$ cat src/rtl/shop_pkg.sv
// Shared types and constants for the shop wallet controller slice.
package shop_pkg;

   localparam int CREDIT_W   = 10;
   localparam int ACTION_W   = 3;
   localparam int CREDIT_MAX = 1023;

   localparam logic [1:0] RES_OK      = 2'd0;
   localparam logic [1:0] RES_INVALID = 2'd1;
   localparam logic [1:0] RES_CREDIT  = 2'd2;
   localparam logic [1:0] RES_STOCK   = 2'd3;

   typedef enum logic [1:0] {
      ST_IDLE   = 2'd0,
      ST_ISSUE  = 2'd1,
      ST_SETTLE = 2'd2
   } wallet_state_t;

   // 11-bit add, clamped to the largest credit value
   function automatic logic [CREDIT_W-1:0] sat_add(input logic [CREDIT_W-1:0] a,
                                                   input logic [CREDIT_W-1:0] b);
      logic [CREDIT_W:0] sum;
      sum = {1'b0, a} + {1'b0, b};
      return sum[CREDIT_W] ? CREDIT_W'(CREDIT_MAX) : sum[CREDIT_W-1:0];
   endfunction

endpackage

$ cat src/rtl/shop_wallet_ctrl_if.sv
// Wallet controller <-> shop stage bus. The controller is the master.
interface shop_wallet_ctrl_if;
   import shop_pkg::*;

   logic                buy_valid;
   logic [ACTION_W-1:0] action_number;
   logic [CREDIT_W-1:0] credit_in;
   logic                purchase_success;
   logic                err_invalid_action;
   logic                err_credit;
   logic                err_out_of_stock;
   logic [CREDIT_W-1:0] credit_out;

   modport master (
      output buy_valid, action_number, credit_in,
      input  purchase_success, err_invalid_action, err_credit, err_out_of_stock, credit_out
   );

   modport slave (
      input  buy_valid, action_number, credit_in,
      output purchase_success, err_invalid_action, err_credit, err_out_of_stock, credit_out
   );

endinterface

$ cat src/rtl/shop_req_fifo.sv
// Buy-request FIFO: FIFO_DEPTH entries of one action number each.
// Supports push and pop in the same cycle; the owner never pushes when full
// or pops when empty.
module shop_req_fifo
   import shop_pkg::*;
#(
   parameter int FIFO_DEPTH = 4
) (
   input  logic                        clk,
   input  logic                        rst,
   input  logic                        push,
   input  logic [ACTION_W-1:0]         push_data,
   input  logic                        pop,
   output logic [ACTION_W-1:0]         head,
   output logic [$clog2(FIFO_DEPTH):0] count
);

   localparam int PTR_W = $clog2(FIFO_DEPTH);

   logic [ACTION_W-1:0] mem [FIFO_DEPTH];
   logic [PTR_W-1:0]    wr_ptr;
   logic [PTR_W-1:0]    rd_ptr;

   // pointers wrap naturally because the depth is a power of two
   always_ff @(posedge clk) begin
      if (rst) begin
         wr_ptr <= '0;
         rd_ptr <= '0;
         count  <= '0;
      end else begin
         if (push) begin
            mem[wr_ptr] <= push_data;
            wr_ptr      <= wr_ptr + 1'b1;
         end
         if (pop) begin
            rd_ptr <= rd_ptr + 1'b1;
         end
         if (push && !pop) begin
            count <= count + 1'b1;
         end else if (pop && !push) begin
            count <= count - 1'b1;
         end
      end
   end

   assign head = mem[rd_ptr];

endmodule

$ cat src/rtl/shop_wallet_ctrl.sv
// Wallet controller in front of the shop stage: queues buy requests, issues
// them one at a time, writes the shop's returned credit back and merges
// earned credit with saturation.
// Optional: define WALLET_STATS_EN to add success_cnt / fail_cnt outputs.
//
// state     | meaning
// ----------+------------------------------------------------------------
// ST_IDLE   | flush earn_pending into wallet; pop next request if any
// ST_ISSUE  | buy_valid high; wallet frozen; shop flags captured
// ST_SETTLE | wallet <= credit_out + earn_pending; result pulse next cycle
module shop_wallet_ctrl
   import shop_pkg::*;
#(
   parameter int                  FIFO_DEPTH  = 4,
   parameter logic [CREDIT_W-1:0] INIT_CREDIT = 10'd200
) (
   input  logic                        clk,
   input  logic                        rst,
   input  logic                        req_valid,
   output logic                        req_ready,
   input  logic [ACTION_W-1:0]         req_action,
   input  logic                        earn_valid,
   input  logic [CREDIT_W-1:0]         earn_amount,
   shop_wallet_ctrl_if.master          shop,
   output logic [CREDIT_W-1:0]         wallet,
   output logic                        result_valid,
   output logic [1:0]                  result_code,
   output logic [ACTION_W-1:0]         result_action,
   output logic [$clog2(FIFO_DEPTH):0] fifo_count
`ifdef WALLET_STATS_EN
   ,
   output logic [7:0]                  success_cnt,
   output logic [7:0]                  fail_cnt
`endif
);

   localparam int                   CNT_W     = $clog2(FIFO_DEPTH) + 1;
   localparam logic [CNT_W-1:0]     DEPTH_CNT = CNT_W'(FIFO_DEPTH);

   wallet_state_t       state;
   wallet_state_t       state_nxt;
   logic [CREDIT_W-1:0] earn_pending;
   logic                push;
   logic                pop;
   logic [ACTION_W-1:0] fifo_head;
   logic [1:0]          flag_code;

   assign req_ready      = (fifo_count < DEPTH_CNT);
   assign push           = req_valid && req_ready;
   assign pop            = (state == ST_IDLE) && (fifo_count != '0);
   assign shop.credit_in = wallet;

   shop_req_fifo #(
      .FIFO_DEPTH (FIFO_DEPTH)
   ) u_fifo (
      .clk       (clk),
      .rst       (rst),
      .push      (push),
      .push_data (req_action),
      .pop       (pop),
      .head      (fifo_head),
      .count     (fifo_count)
   );

   // state register
   always_ff @(posedge clk) begin
      if (rst) begin
         state <= ST_IDLE;
      end else begin
         state <= state_nxt;
      end
   end

   // next state; buy_valid is high for the single ISSUE cycle
   always_comb begin
      state_nxt      = state;
      shop.buy_valid = 1'b0;
      case (state)
         ST_IDLE: begin
            if (fifo_count != '0) begin
               state_nxt = ST_ISSUE;
            end
         end
         ST_ISSUE: begin
            shop.buy_valid = 1'b1;
            state_nxt      = ST_SETTLE;
         end
         ST_SETTLE: begin
            state_nxt = ST_IDLE;
         end
         default: begin
            state_nxt = ST_IDLE;
         end
      endcase
   end

   // shop flag priority: success > invalid > credit > stock, none reads as OK
   always_comb begin
      flag_code = RES_OK;
      if (shop.purchase_success) begin
         flag_code = RES_OK;
      end else if (shop.err_invalid_action) begin
         flag_code = RES_INVALID;
      end else if (shop.err_credit) begin
         flag_code = RES_CREDIT;
      end else if (shop.err_out_of_stock) begin
         flag_code = RES_STOCK;
      end
   end

   // wallet, earn accumulator, issued action and result registers
   always_ff @(posedge clk) begin
      if (rst) begin
         wallet             <= INIT_CREDIT;
         earn_pending       <= '0;
         shop.action_number <= '0;
         result_valid       <= 1'b0;
         result_code        <= RES_OK;
         result_action      <= '0;
      end else begin
         result_valid <= 1'b0;
         case (state)
            ST_IDLE: begin
               // an earn arriving in a flush cycle becomes the new pending value
               wallet       <= sat_add(wallet, earn_pending);
               earn_pending <= earn_valid ? earn_amount : '0;
               if (pop) begin
                  shop.action_number <= fifo_head;
               end
            end
            ST_ISSUE: begin
               result_code <= flag_code;
               if (earn_valid) begin
                  earn_pending <= sat_add(earn_pending, earn_amount);
               end
            end
            ST_SETTLE: begin
               // credit_out equals credit_in on a failed purchase
               wallet        <= sat_add(shop.credit_out, earn_pending);
               earn_pending  <= earn_valid ? earn_amount : '0;
               result_valid  <= 1'b1;
               result_action <= shop.action_number;
            end
            default: begin
            end
         endcase
      end
   end

`ifdef WALLET_STATS_EN
   // saturating outcome counters
   always_ff @(posedge clk) begin
      if (rst) begin
         success_cnt <= '0;
         fail_cnt    <= '0;
      end else if (result_valid) begin
         if (result_code == RES_OK) begin
            if (success_cnt != 8'hFF) begin
               success_cnt <= success_cnt + 1'b1;
            end
         end else if (fail_cnt != 8'hFF) begin
            fail_cnt <= fail_cnt + 1'b1;
         end
      end
   end
`endif

endmodule
$ cat src/flat_wrapper.sv
// flat-port wrapper written by rule: the top's interface ports become plain ports
module shop_wallet_ctrl_flat import shop_pkg::*;
#(
   parameter int                  FIFO_DEPTH  = 4,
   parameter logic [CREDIT_W-1:0] INIT_CREDIT = 10'd200
)
  (clk, rst, req_valid, req_ready, req_action, earn_valid, earn_amount, wallet, result_valid, result_code, result_action, fifo_count, shop_buy_valid, shop_action_number, shop_credit_in, shop_purchase_success, shop_err_invalid_action, shop_err_credit, shop_err_out_of_stock, shop_credit_out);
  shop_wallet_ctrl_if shop_i ();
  input  logic clk;
  input  logic rst;
  input  logic req_valid;
  output logic req_ready;
  input  logic [ACTION_W-1:0] req_action;
  input  logic earn_valid;
  input  logic [CREDIT_W-1:0] earn_amount;
  output logic [CREDIT_W-1:0] wallet;
  output logic result_valid;
  output logic [1:0] result_code;
  output logic [ACTION_W-1:0] result_action;
  output logic [$clog2(FIFO_DEPTH):0] fifo_count;
  output wire logic [$bits(shop_i.buy_valid)-1:0] shop_buy_valid;
  output wire logic [$bits(shop_i.action_number)-1:0] shop_action_number;
  output wire logic [$bits(shop_i.credit_in)-1:0] shop_credit_in;
  input wire logic [$bits(shop_i.purchase_success)-1:0] shop_purchase_success;
  input wire logic [$bits(shop_i.err_invalid_action)-1:0] shop_err_invalid_action;
  input wire logic [$bits(shop_i.err_credit)-1:0] shop_err_credit;
  input wire logic [$bits(shop_i.err_out_of_stock)-1:0] shop_err_out_of_stock;
  input wire logic [$bits(shop_i.credit_out)-1:0] shop_credit_out;
  assign shop_buy_valid = shop_i.buy_valid;
  assign shop_action_number = shop_i.action_number;
  assign shop_credit_in = shop_i.credit_in;
  assign shop_i.purchase_success = shop_purchase_success;
  assign shop_i.err_invalid_action = shop_err_invalid_action;
  assign shop_i.err_credit = shop_err_credit;
  assign shop_i.err_out_of_stock = shop_err_out_of_stock;
  assign shop_i.credit_out = shop_credit_out;
  shop_wallet_ctrl #(.FIFO_DEPTH(FIFO_DEPTH), .INIT_CREDIT(INIT_CREDIT)) u_core (.clk(clk), .rst(rst), .req_valid(req_valid), .req_ready(req_ready), .req_action(req_action), .earn_valid(earn_valid), .earn_amount(earn_amount), .shop(shop_i), .wallet(wallet), .result_valid(result_valid), .result_code(result_code), .result_action(result_action), .fifo_count(fifo_count));
endmodule
$ cat config.mk
export PLATFORM = asap7
export DESIGN_NAME = shop_wallet_ctrl_flat
export DESIGN_NICKNAME = d
export VERILOG_FILES = /design/src/rtl/shop_pkg.sv /design/src/rtl/shop_wallet_ctrl_if.sv /design/src/rtl/shop_req_fifo.sv /design/src/rtl/shop_wallet_ctrl.sv /design/src/flat_wrapper.sv
export SDC_FILE = /design/constraint.sdc
export NUM_CORES = 1
export LEC_CHECK = 0
export CAP_MARGIN = 20
export CORE_UTILIZATION = 30
export CORNER = WC
export CTS_CLUSTER_SIZE = 30
export DETAILED_ROUTE_END_ITERATION = 12
export DONT_BUFFER_PORTS = 1
export HOLD_SLACK_MARGIN = 10.0
export PLACE_DENSITY_LB_ADDON = 0.15
export REMOVE_ABC_BUFFERS = 1
export SETUP_SLACK_MARGIN = 5.0
export SYNTH_ARGS = -nofsm -noshare
export SYNTH_HDL_FRONTEND = slang
export SYNTH_SLANG_ARGS = --single-unit
$ cat constraint.sdc
# times in ps, capacitances in fF
create_clock -name clk -period 933 [get_ports clk]
set_clock_uncertainty 5 [all_clocks]
set_input_delay 186.6 -clock clk [delete_from_list [all_inputs] [get_ports clk]]
set_output_delay 186.6 -clock clk [all_outputs]
set_load 3 [all_outputs]
# ---- Word-level counts from Yosys, hierarchy flattened
# Memory sizes are Yosys's and may differ from the RTL's. A register that Yosys moved wholly into a read port is not among the register bits.
# Index checks and enable logic that the tools add are counted.
dict set report totals {
  inputBits 31
  ff_bits 35
  ramBits 12
  out_inout_bits 34
  elab_cells 56
  n_memories 1
}
dict set report op_classes {
  muxes 20
  add_sub_neg 7
  order_cmp 1
  eq_ne 4
  reduce_logical 14
}
# name words width read_ports rd_clocked_by_memory_dff write_ports line_no
set memory_table {}
lappend memory_table {u_core.u_fifo.mem 4 3 1 1 1 shop_req_fifo.sv:20} ;# logic [ACTION_W-1:0] mem [FIFO_DEPTH];
# operator count
set op_table {}
lappend op_table {{2-to-1 mux 10 bit} 5}
lappend op_table {{case mux 10 bit (2 select lines)} 2}
lappend op_table {{adder 10 x 10 -> 11 bit} 3}
lappend op_table {{2-to-1 mux 2 bit} 5}
lappend op_table {{2-to-1 mux 3 bit} 2}
lappend op_table {{nonzero test 2 bit} 3}
lappend op_table {{2-to-1 mux 1 bit} 5}
lappend op_table {{adder 2 x 1 -> 2 bit, second input constant} 2}
lappend op_table {{logical AND 1 bit} 4}
lappend op_table {{inequality test 2 bit, second input constant} 2}
lappend op_table {{case mux 2 bit (2 select lines)} 1}
lappend op_table {{AND reduction 2 bit} 2}
lappend op_table {{adder 3 x 1 -> 3 bit, second input constant} 1}
lappend op_table {{less-than comparator 3 bit, second input constant} 1}
lappend op_table {{nonzero test 3 bit} 1}
lappend op_table {{subtractor 3 x 1 -> 3 bit, second input constant} 1}
lappend op_table {{== test 2 x 1 -> 1 bit, second input constant} 1}
lappend op_table {{== test 2 bit, second input constant} 1}
lappend op_table {{logical NOT 1 bit} 2}
lappend op_table {{logical NOT 2 bit} 1}
lappend op_table {{OR reduction 2 bit} 1}

# ---- Longest topological paths before layout
# Gate-level depths: netlist of the first run.
dict set report depth {
  depth_word 6
  depth_mapped 12
  ltp_nobuf 12
}

# ---- Cells and area by module
# Synthesis of the first run repeated with hierarchy kept, for this count alone.
dict set report hier_totals {
  cells_unflattened 554
  area_unflattened_um2 65.348
}
# mod instances cells_per_inst seq_area_each_um2 area_each_um2
set modules_own_cells {}
lappend modules_own_cells {shop_wallet_ctrl 1 450 9.040 51.657}
lappend modules_own_cells {shop_req_fifo 1 104 6.124 13.691}

# ---- Worst setup path after synthesis of the first run
# Ideal clock, no wire load.
dict set report synth_path {
  path_type {input-to-reg}
  from {in shop_credit_out[0]}
  to {reg u_core.wallet[9] (netlist: u_core.shop.credit_in[9])}
  t_required_ps 900.7
  path_slack_ps 271.2
  path_stages 11
  t_arrival_ps 629.5
  setup_time_ps 27.3
  path_buffers 1
  path_cell_list {AND2x2 -> INVx1 -> FAx1 -> AO21x1 -> AO221x1 -> AO221x1 -> AND5x1 -> NOR3x1 -> AOI211x1 -> AO32x1 -> BUFx3}
}
dict set report synth_via {
  elab_chain_cells 3
}
# item line_no
set synth_rtl {}
lappend synth_rtl {{start, declared} flat_wrapper.sv:28} ;# input wire logic [$bits(shop_i.credit_out)-1:0] shop_credit_out;
lappend synth_rtl {{adder 10 x 10 -> 11 bit} shop_pkg.sv:23} ;# sum = {1'b0, a} + {1'b0, b};
lappend synth_rtl {{2-to-1 mux 10 bit} shop_pkg.sv:24} ;# return sum[CREDIT_W] ? CREDIT_W'(CREDIT_MAX) : sum[CREDIT_W-1:0];
lappend synth_rtl {{case mux 10 bit (2 select lines)} shop_wallet_ctrl.sv:122} ;# case (state)
lappend synth_rtl {{end signal, assigned} shop_wallet_ctrl.sv:125} ;# wallet <= sat_add(wallet, earn_pending);
lappend synth_rtl {{end signal, assigned} shop_wallet_ctrl.sv:139} ;# wallet <= sat_add(shop.credit_out, earn_pending);
lappend synth_rtl {{end, declared} shop_wallet_ctrl.sv:25} ;# output logic [CREDIT_W-1:0] wallet,
# Every way passes these cells.
# A chain may end at the register's enable or synchronous reset.

# ---- Final worst setup path of the first run
dict set report layout_path {
  from {reg u_core.wallet[0] (netlist: u_core.shop.credit_in[0])}
  to {reg u_core.wallet[2] (netlist: u_core.shop.credit_in[2])}
}
dict set report layout_via {
  elab_chain_cells 3
}
# item line_no
set layout_rtl {}
lappend layout_rtl {{adder 10 x 10 -> 11 bit} shop_pkg.sv:23}
lappend layout_rtl {{2-to-1 mux 10 bit} shop_pkg.sv:24}
lappend layout_rtl {{case mux 10 bit (2 select lines)} shop_wallet_ctrl.sv:122}
# Every way passes these cells.

==> results.md, run 1 <==
- NetSw: 0.000134 W
- Setup Buffers After CTS: 0
- CTS tree: done
- Yosys warning count: 1
- Vias in the first global route: 4,077
- Resized Gates After CTS: 0
- Clk sinks: 50
- Library cells used by synthesis: 46
- Avg Synthesized Cell Area: 0.119 µm²
- Fin. Hold Viols: 0
- IO buf count: 0
- Most frequent cells in the layout: INVx1, OA21x2, DFFHQNx1, NAND2x1
- Drt total wl: 1.39 mm
- Post-synth top flop: DFFHQNx1
- Routed vias/inst: 7.27
- Row count: 53
- Vias: 4,425
- Combinational fraction of design power: 0.601
- First-pass GRT wire length: 2.10 mm
- Status: complete, no violations
- # IOs: 65
- Startpoint types: register
- Area grow syn2layout: 0.853%
- Largest net degree at the start of global routing: 26
- RSZ-0062 raised after global routing: no
- Worst Hold End: u_core.earn_pending[5]$_SDFFE_PP0P_
- HP Class: primary input to register
- Sw frac: 0.402
- Period utilization: 0.734
- Reg2reg start: u_core.shop.credit_in[0]$_SDFFE_PP0P_
- Cells after Synth: 533
- Grt total ovfl: 0
- CP max FO: 10
- Worst-Margin Slew: 247 ps
- Leakage: 712 nW
- Worst-Skew Late Latency: 87 ps
- Total GRT Usage: 0.0619
- Peak supply drop: 1.31 mV
- Flop pwr share: 0.318
- Commonest non-fill, non-tap cell in the layout: INVx1
- Cell Area, Synth: 63.2 µm²
- Crit. End Element: register
- DR WL/cell: 2.28 µm
- Async SR Flop Fraction: 0
- CTS buffer count: 5
- Drt pass-1 iters: 4
- Ant diodes: 0
- Seq/Total Area, Yosys: 0.231
- Setup CP Type: register to register
- Fmax achieved: 1460 MHz
- RD Place Congestion: 0.561
- CTS Hold Buffers Added: 0
- Reg2reg setup slack: 248 ps
- NumNets Final: 537
- Die ar.: 273 µm²
- Hpwl dp: 1.08 mm
- CTS H-tree depth: 2
- Worst Hold Depth: 1
- R2R depth: 11
- Setup-failing EPs final: 0
- PD cells: 5230 nW/µm²
- Hold path startpoint: rst
- Slew margin rel.: 0.228
- CTS root buf: BUFx4
- DRC viols: 0
- Chip width: 16.5 µm
- Pins Over Slew Limit: 0
- Drt initial violations: 100
- Internal power: 0.000199 W
- Worst EP arrival: 747 ps
- Max-cap violations: 0
- WP data required: 995 ps
- Routed Antenna Nets: 0
- Initial core utilization: 0.305
- Worst-path clk slew: 45 ps
- Share of cells above drive strength 1: 0.384
- Die H: 16.5 µm
- Register bit total from synthesis: 50
- Clk buf depth: 2
- Total core area: 207 µm²
- Final Core Density: 0.308
- Min cycle time layout: 685 ps
- Clk network pwr share: 0.080
- Worst r2r dst: u_core.shop.credit_in[2]$_SDFFE_PP0P_
- Setup_tns: 0 ps
## metal layers
layer  wire [µm]  track usage  vias to the layer above
M6             0            0                        0
M7             0            0                        -
M4            92       0.0171                       56
M1             -            -                     1751
M3           662        0.124                      219
M5            74       0.0236                        0
M2           560        0.137                     2399
## worst max-delay path by stage
stage                                           from                                     to  slack [ps]
4_1_cts          u_core.earn_pending[1]$_SDFFE_PP0P_  u_core.shop.credit_in[1]$_SDFFE_PP0P_         248
5_1_grt          u_core.earn_pending[0]$_SDFFE_PP0P_  u_core.shop.credit_in[5]$_SDFFE_PP0P_         218
6_report       u_core.shop.credit_in[0]$_SDFFE_PP0P_  u_core.shop.credit_in[2]$_SDFFE_PP0P_         248
3_3_place_gp                      shop_credit_out[0]  u_core.shop.credit_in[5]$_SDFFE_PP0P_         249
2_1_floorplan           u_core.state[0]$_SDFFE_PP0P_                         shop_buy_valid         269
3_5_place_dp                      shop_credit_out[0]  u_core.shop.credit_in[5]$_SDFFE_PP0P_         247
## power by group through the flow
| stage | clock, W | sequential [W] | combinational (W) |
|---|---|---|---|
| detailed placement | 0 | 0.000109 | 0.000201 |
| global placement | 0 | 0.000109 | 0.000200 |
| CTS | 0.0000279 | 0.000106 | 0.000202 |
| global route | 0.0000293 | 0.000108 | 0.000211 |
| finish | 0.0000268 | 0.000106 | 0.000200 |
| floorplan | 0 | 0.000109 | 0.000179 |
## state kept, by name, indices dropped and copies added (netlist names)
name / cells
u_core.result_action: 3
u_core.u_fifo.mem: 12
u_core.result_valid: 1
u_core.earn_pending: 10
u_core.u_fifo.wr_ptr: 2
u_core.u_fifo.count: 3
u_core.u_fifo.rd_ptr: 2
u_core.shop.credit_in: 10
u_core.shop.action_number: 3
u_core.result_code: 2
u_core.state: 2
## Yosys cell counts (all sizes together) (14+ instances only)
master,number,share of area
INV,67,0.047
OA21,54,0.087
DFFHQN,50,0.23
NAND2,42,0.058
BUF,41,0.056
XNOR2,35,0.089
AO21,34,0.047
NOR2,23,0.032
OA211,23,0.042
AND2,19,0.026
AND3,17,0.024
MAJ,17,0.035
AO221,14,0.033
OR2,14,0.021
OR3,14,0.019
## stage by stage
step	power [W]	worst slack, ps	cells	cell area, µm²	hold slack (ps)
finish	0.000333	248	609	63.8	81.0
floorplan	0.000287	269	492	59.7	90.5
detailed placement	0.000310	247	601	63.0	93.5
global route	0.000348	218	609	63.8	75.9
CTS	0.000336	248	609	63.8	76.1
global placement	0.000309	249	601	63.0	93.5
## cell type report
class / count / area (µm²)
clock buffer: 6 / 0.583
clock inverter: 2 / 0.175
fill: 953 / 143
inverter: 67 / 2.96
multi-input combinational: 375 / 42.1
sequential: 50 / 14.6
tap: 106 / 3.09
timing repair buffer: 3 / 0.219
## logic make-up after synthesis
kind of cell	share of synthesized area
buffers and inverters	0.103
xor gates and xnor gates	0.112
and+or+nand+nor	0.220
DFF	0.231
AOI/OAI and AO/OA	0.286
adders and majority gates	0.0482
## critical path: stages, from the launching register on
cell	delay (ps)
DFFHQNx1	115
OR2x4	67
FAx1	44
INVx1	31
MAJx2	51
OA221x2	54
OR3x1	42
OA211x2	61
MAJx2	46
OAI21x1	56
OA211x2	61
AO221x1	31
(Power assumes the default switching activity.)
==> inputs of run 2 (changes only) <==
Clock period 933 ps to 550 ps, I/O delays scaled along.
==> results.md, run 2 (same netlist as run 1, synthesis figures left out) <==
- Status: complete, but fails checks
- Failing checks: setup timing
- Final worst setup slack: -60.6 ps (-308 ps)
- NetSw: 0.000238 W (+78%)
- Vias in the first global route: 4,313 (+5.8%)
- Most frequent cells in the layout: INVx1, BUFx2, OA21x2, DFFHQNx1, NAND2x1
- Die H: 16.5 µm (unchanged)
- Number of flip-flops in the largest register: 12 (unchanged)
- Setup_tns: -830 ps (-830 ps)
- HP Class: primary input to register
- Max-cap violations: 0 (unchanged)
- Fillers: 1,013 (+6.3%)
- Setup-failing EPs final: 20 (+20)
- NumNets Final: 601 (+12%)
- Drt total wl: 1.48 mm (+6.5%)
- Min cycle time layout: 611 ps (-74.7 ps)
- Peak supply drop: 1.81 mV (+38%)
- Area grow syn2layout: 10.4%
- Initial core utilization: 0.305 (unchanged)
- Sw frac: 0.393 (-0.00887)
- Internal power: 0.000367 W (+85%)
- Setup CP Type: register to register
- Leakage: 839 nW (+18%)
- Final Core Density: 0.337 (+0.0290)
- Grt total ovfl: 0 (unchanged)
- Worst-path clk slew: 47 ps (+2 ps)
- Largest net degree at the start of global routing: 16 (-38%)
- Die ar.: 273 µm² (unchanged)
- CTS tree: done
- Flop pwr share: 0.276 (-0.042)
- RSZ-0062 raised after global routing: yes
- Crit. End Element: register
- Total power: 0.000606 W (+82%)
- Startpoint types: register
- Hpwl dp: 1.15 mm (+7.0%)
- DR WL/cell: 2.20 µm (-3.5%)
- Total core area: 207 µm² (unchanged)
- Routed vias/inst: 7.05 (-2.9%)
- Delay-heaviest family, CP: simple AND/OR/NAND/NOR gates
- Vias: 4,740 (+7.1%)
- WHS: 23.2 ps (-57.8 ps)
- # IOs: 65 (unchanged)
- Share of cells above drive strength 1: 0.463 (+0.0792)
- PD cells: 8680 nW/µm² (+66%)
- First-pass GRT wire length: 2.21 mm (+5.0%)
- Worst EP arrival: 690 ps (-57 ps)
- WP data required: 629 ps (-366 ps)
- Clk sinks: 50 (unchanged)
- Worst-Margin Slew: 192 ps (-55.3 ps)
- Clk network pwr share: 0.082 (+0.002)
- Post-route cell area: 69.8 µm² (+9.4%)
- Worst-path cell chain: BUFx3 > OR3x1 > OA211x2 > OR5x1 > AND4x2 > MAJx2 > MAJx2 > XNOR2x1 > OR3x1 > AO32x1
- CTS H-tree depth: 2 (unchanged)
- Fmax achieved: 1640 MHz (+12%)
- Row count: 53 (unchanged)
- Slew margin rel.: 0.401 (+0.173)
- Combinational fraction of design power: 0.642 (+0.041)
- Drt initial violations: 95 (-5.0%)
- Drt pass-1 iters: 4 (unchanged)
- CP max FO: 8 (-2)
- Clk buf depth: 2 (unchanged)
- Ant diodes: 0 (unchanged)
- Worst-Skew Late Latency: 88 ps (about the same)
- Total GRT Usage: 0.0660 (+0.00409)
- IO buf count: 0 (unchanged)
- Commonest non-fill, non-tap cell in the layout: INVx1
- CP max stage delay: 106 ps (-9 ps)
- CTS root buf: BUFx4
- Pins Over Slew Limit: 0 (unchanged)
- RD Place Congestion: 0.558 (-0.57%)
- DRC viols: 0 (unchanged)
- Sequential Area: 14.6 µm² (unchanged)
- Routed Antenna Nets: 0 (unchanged)
- CTS buffer count: 5 (unchanged)
- Period utilization: 1.11 (+0.376)
- Fin. Hold Viols: 0 (unchanged)
- Chip width: 16.5 µm (unchanged)
- CP max stage cell: DFFHQNx1
- Area of the multi-input gates: 42.9 µm² (+1.7%)
- Dpl cell area: 66.8 µm² (+6.0%)
- Buf/Inv on CP: 1 (unchanged)
- Most flop-heavy register: u_core.u_fifo.mem
==> run 2: timing repair <==
item	in CTS	in global routing
hold buffers	1	0
setup buffers	8	4
endpoints found under the hold margin	4	0
cloned	1	0
resized for setup	11	8
pin swaps	34	26
setup endpoints to repair	20	20
==> run 2: path summary, 6_finish.rpt <==
check / start / to / slack, ps / depth (start not counted)
min reg2reg: u_core.u_fifo.mem[2][0]$_DFFE_PP_ / u_core.u_fifo.mem[2][0]$_DFFE_PP_ / 93 / 2
min: req_action[1] / u_core.u_fifo.mem[3][1]$_DFFE_PP_ / 23 / 1
max: u_core.earn_pending[1]$_SDFFE_PP0P_ / u_core.shop.credit_in[9]$_SDFFE_PP0P_ / -61 / 10
max reg2reg: u_core.earn_pending[1]$_SDFFE_PP0P_ / u_core.shop.credit_in[9]$_SDFFE_PP0P_ / -61 / 10
==> run 2: layout make-up <==
class	count	area share
Inverter	67	0.0433
Timing Repair Buffer	67	0.0771
Clock inverter	1	0.00167
Multi-Input combinational cell	375	0.614
Clock buffer	6	0.0102
Tap cell	106	0.0443
Sequential cell	50	0.209
==> run 2: power by group through the flow <==
stage	Clock (W)	Combinational (W)	Sequential [W]
after floorplan	0	0.000303	0.000184
after global placement	0	0.000374	0.000172
after detailed placement	0	0.000376	0.000172
after CTS	0.0000512	0.000387	0.000168
after global routing	0.0000533	0.000408	0.000170
final	0.0000499	0.000389	0.000167
==> run 2: through the flow <==
stage / setup slack, ps / cells
final: -60.6 / 672
after global routing: -74.4 / 672
after CTS: -63.1 / 668
after detailed placement: -91.2 / 651
after global placement: -84.9 / 651
after floorplan: -104 / 492
==> run 2: layer usage <==
metal	vias to the layer above	share of wire	GRT usage	routed length [µm]
M1	1877	-	-	-
M2	2577	0.41	0.144	601
M3	215	0.46	0.130	683
M4	71	0.074	0.0229	110
M5	0	0.058	0.0263	86
M6	0	0	0	0
M7	-	0	0	0
==> inputs of run 3 (changes only) <==
Settings changed: CTS_CLUSTER_SIZE 30 to 40, RECOVER_POWER from default to 50.
==> results.md, run 3 (same netlist as run 1, synthesis figures left out) <==
- Most frequent cells in the layout: INVx1, BUFx2, OA21x2, DFFHQNx1, NAND2x1
- Die ar.: 273 µm² (unchanged)
- Routed Antenna Nets: 0 (unchanged)
- CTS H-tree depth: 2 (unchanged)
- Startpoint types: register
- First-pass GRT wire length: 2.21 mm (unchanged)
- Worst r2r dst: u_core.shop.credit_in[9]$_SDFFE_PP0P_
- WP data required: 629 ps (about the same)
- Total power: 0.000605 W (about the same)
- Fin. Hold Viols: 0 (unchanged)
- Leakage: 838 nW (about the same)
- Number of flip-flops in the largest register: 12 (unchanged)
- CTS tree: done
- Worst-path clk slew: 47 ps (about the same)
- WHS: 23.2 ps (unchanged)
- Clk network pwr share: 0.082 (about the same)
- Place WS: -91.2 ps (unchanged)
- # IOs: 65 (unchanged)
- Share of cells above drive strength 1: 0.461 (-0.00177)
- PD cells: 8680 nW/µm² (about the same)
- Crit path capture: u_core.shop.credit_in[9]$_SDFFE_PP0P_
- Crit. End Element: register
- Setup-failing EPs final: 20 (unchanged)
- Flop pwr share: 0.276 (about the same)
- HP Class: primary input to register
- NetSw: 0.000238 W (about the same)
- Hold path startpoint: req_action[1]
- CTS buffer count: 5 (unchanged)
- Final cell count without fillers: 672 (unchanged)
- Vias: 4,740 (unchanged)
- Clk buf depth: 2 (unchanged)
- Combinational fraction of design power: 0.642 (about the same)
- RSZ-0062 raised after global routing: yes
- Peak supply drop: 1.81 mV (about the same)
- Die H: 16.5 µm (unchanged)
- Reg2reg setup slack: -61 ps (about the same)
- Vias in the first global route: 4,313 (unchanged)
- DR WL/cell: 2.20 µm (unchanged)
- Slew margin rel.: 0.401 (unchanged)
- Grt total ovfl: 0 (unchanged)
- Total GRT Usage: 0.0660 (unchanged)
- Row count: 53 (unchanged)
- IO buf count: 0 (unchanged)
- Period utilization: 1.11 (about the same)
- Reg2reg start: u_core.earn_pending[1]$_SDFFE_PP0P_
- Fmax achieved: 1640 MHz (about the same)
- Setup CP Type: register to register
- Internal power: 0.000367 W (about the same)
- Chip width: 16.5 µm (unchanged)
- Post-Place Cells: 651 (unchanged)
- Largest net degree at the start of global routing: 16 (unchanged)
- Worst-Skew Late Latency: 88 ps (about the same)
- Total core area: 207 µm² (unchanged)
- NumNets Final: 601 (unchanged)
- RD Place Congestion: 0.558 (unchanged)
- Drt total wl: 1.48 mm (unchanged)
- Fillers: 1,014 (+0.099%)
- Initial core utilization: 0.305 (unchanged)
- Commonest non-fill, non-tap cell in the layout: INVx1
- R2R depth: 10 (unchanged)
- Hpwl dp: 1.15 mm (unchanged)
- Drt pass-1 iters: 4 (unchanged)
- Routed vias/inst: 7.05 (unchanged)
- Sw frac: 0.393 (about the same)
- Drt initial violations: 95 (unchanged)
- CP max FO: 8 (unchanged)
- Setup_tns: -830 ps (-0.0100 ps)
- CTS root buf: BUFx4
- Crit. Startpoint: u_core.earn_pending[1]$_SDFFE_PP0P_
- Worst-Margin Slew: 192 ps (-0.0000763 ps)
- Pins Over Slew Limit: 0 (unchanged)
- Worst EP arrival: 690 ps (about the same)
- Failing checks: setup timing
- Status: complete, but fails checks
- Min cycle time layout: 611 ps (-0.00470 ps)
- DRC viols: 0 (unchanged)
- Max-cap violations: 0 (unchanged)
- Final worst setup slack: -60.6 ps (+0.00470 ps)
- Area grow syn2layout: 10.3% (about the same)
- Ant diodes: 0 (unchanged)
- Clk sinks: 50 (unchanged)
- Most flop-heavy register: u_core.u_fifo.mem
-- run 3: final cells by class --
cell class | instances | area (µm²) | share of cell area
multi-input combinational | 375 | 42.9 | 0.614
clock inverter | 1 | 0.117 | 0.00167
clock buffer | 6 | 0.714 | 0.0102
inverter | 67 | 3.02 | 0.0433
timing repair buffer | 67 | 5.38 | 0.0771
tap | 106 | 3.09 | 0.0443
sequential | 50 | 14.6 | 0.209
-- run 3: power by group through the flow --
stage               Sequential, W  Clock [W]  Combinational [W]
finish                   0.000167  0.0000499           0.000389
global route             0.000170  0.0000533           0.000408
CTS                      0.000168  0.0000512           0.000387
detailed placement       0.000172          0           0.000376
global placement         0.000172          0           0.000374
floorplan                0.000184          0           0.000303
-- run 3: worst min path at each step --
stage	endpoint	slack [ps]	cells past startpoint
floorplan	u_core.u_fifo.mem[2][0]$_DFFE_PP_	90	2
finish	u_core.u_fifo.mem[3][1]$_DFFE_PP_	23	1
detailed placement	u_core.u_fifo.mem[2][0]$_DFFE_PP_	93	2
CTS	u_core.u_fifo.mem[2][2]$_DFFE_PP_	19	1
global placement	u_core.u_fifo.mem[2][0]$_DFFE_PP_	93	2
global route	u_core.u_fifo.mem[3][1]$_DFFE_PP_	15	1
-- run 3: repair_timing --
action	4_1_cts	5_1_grt
pin swaps	34	26
gates cloned	1	0
setup endpoints to repair	20	20
endpoints found under the hold margin	4	0
resized for setup	11	8
hold buffers	1	0
setup buffers	8	4
-- run 3: routing by layer --
metal	routed length [µm]	GRT usage	vias to the layer above
M1	-	-	1877
M2	601	0.144	2577
M3	683	0.130	215
M4	110	0.0229	71
M5	86	0.0263	0
M6	0	0	0
M7	0	0	-
-- run 3: stage by stage --
stage | instance area [µm²] | util
after floorplan | 59.7 | -
after global placement | 66.8 | 0.323
after detailed placement | 66.8 | 0.323
after CTS | 69.2 | 0.334
after global routing | 69.8 | 0.337
final | 69.8 | 0.337
-- run 3: critical path, stage by stage (launching register included) --
cell and delay, ps:
DFFHQNx1 106, BUFx3 57, OR3x1 57, OA211x2 62
OR5x1 74, AND4x2 35, MAJx2 43, MAJx2 46
XNOR2x1 33, OR3x1 44, AO32x1 45
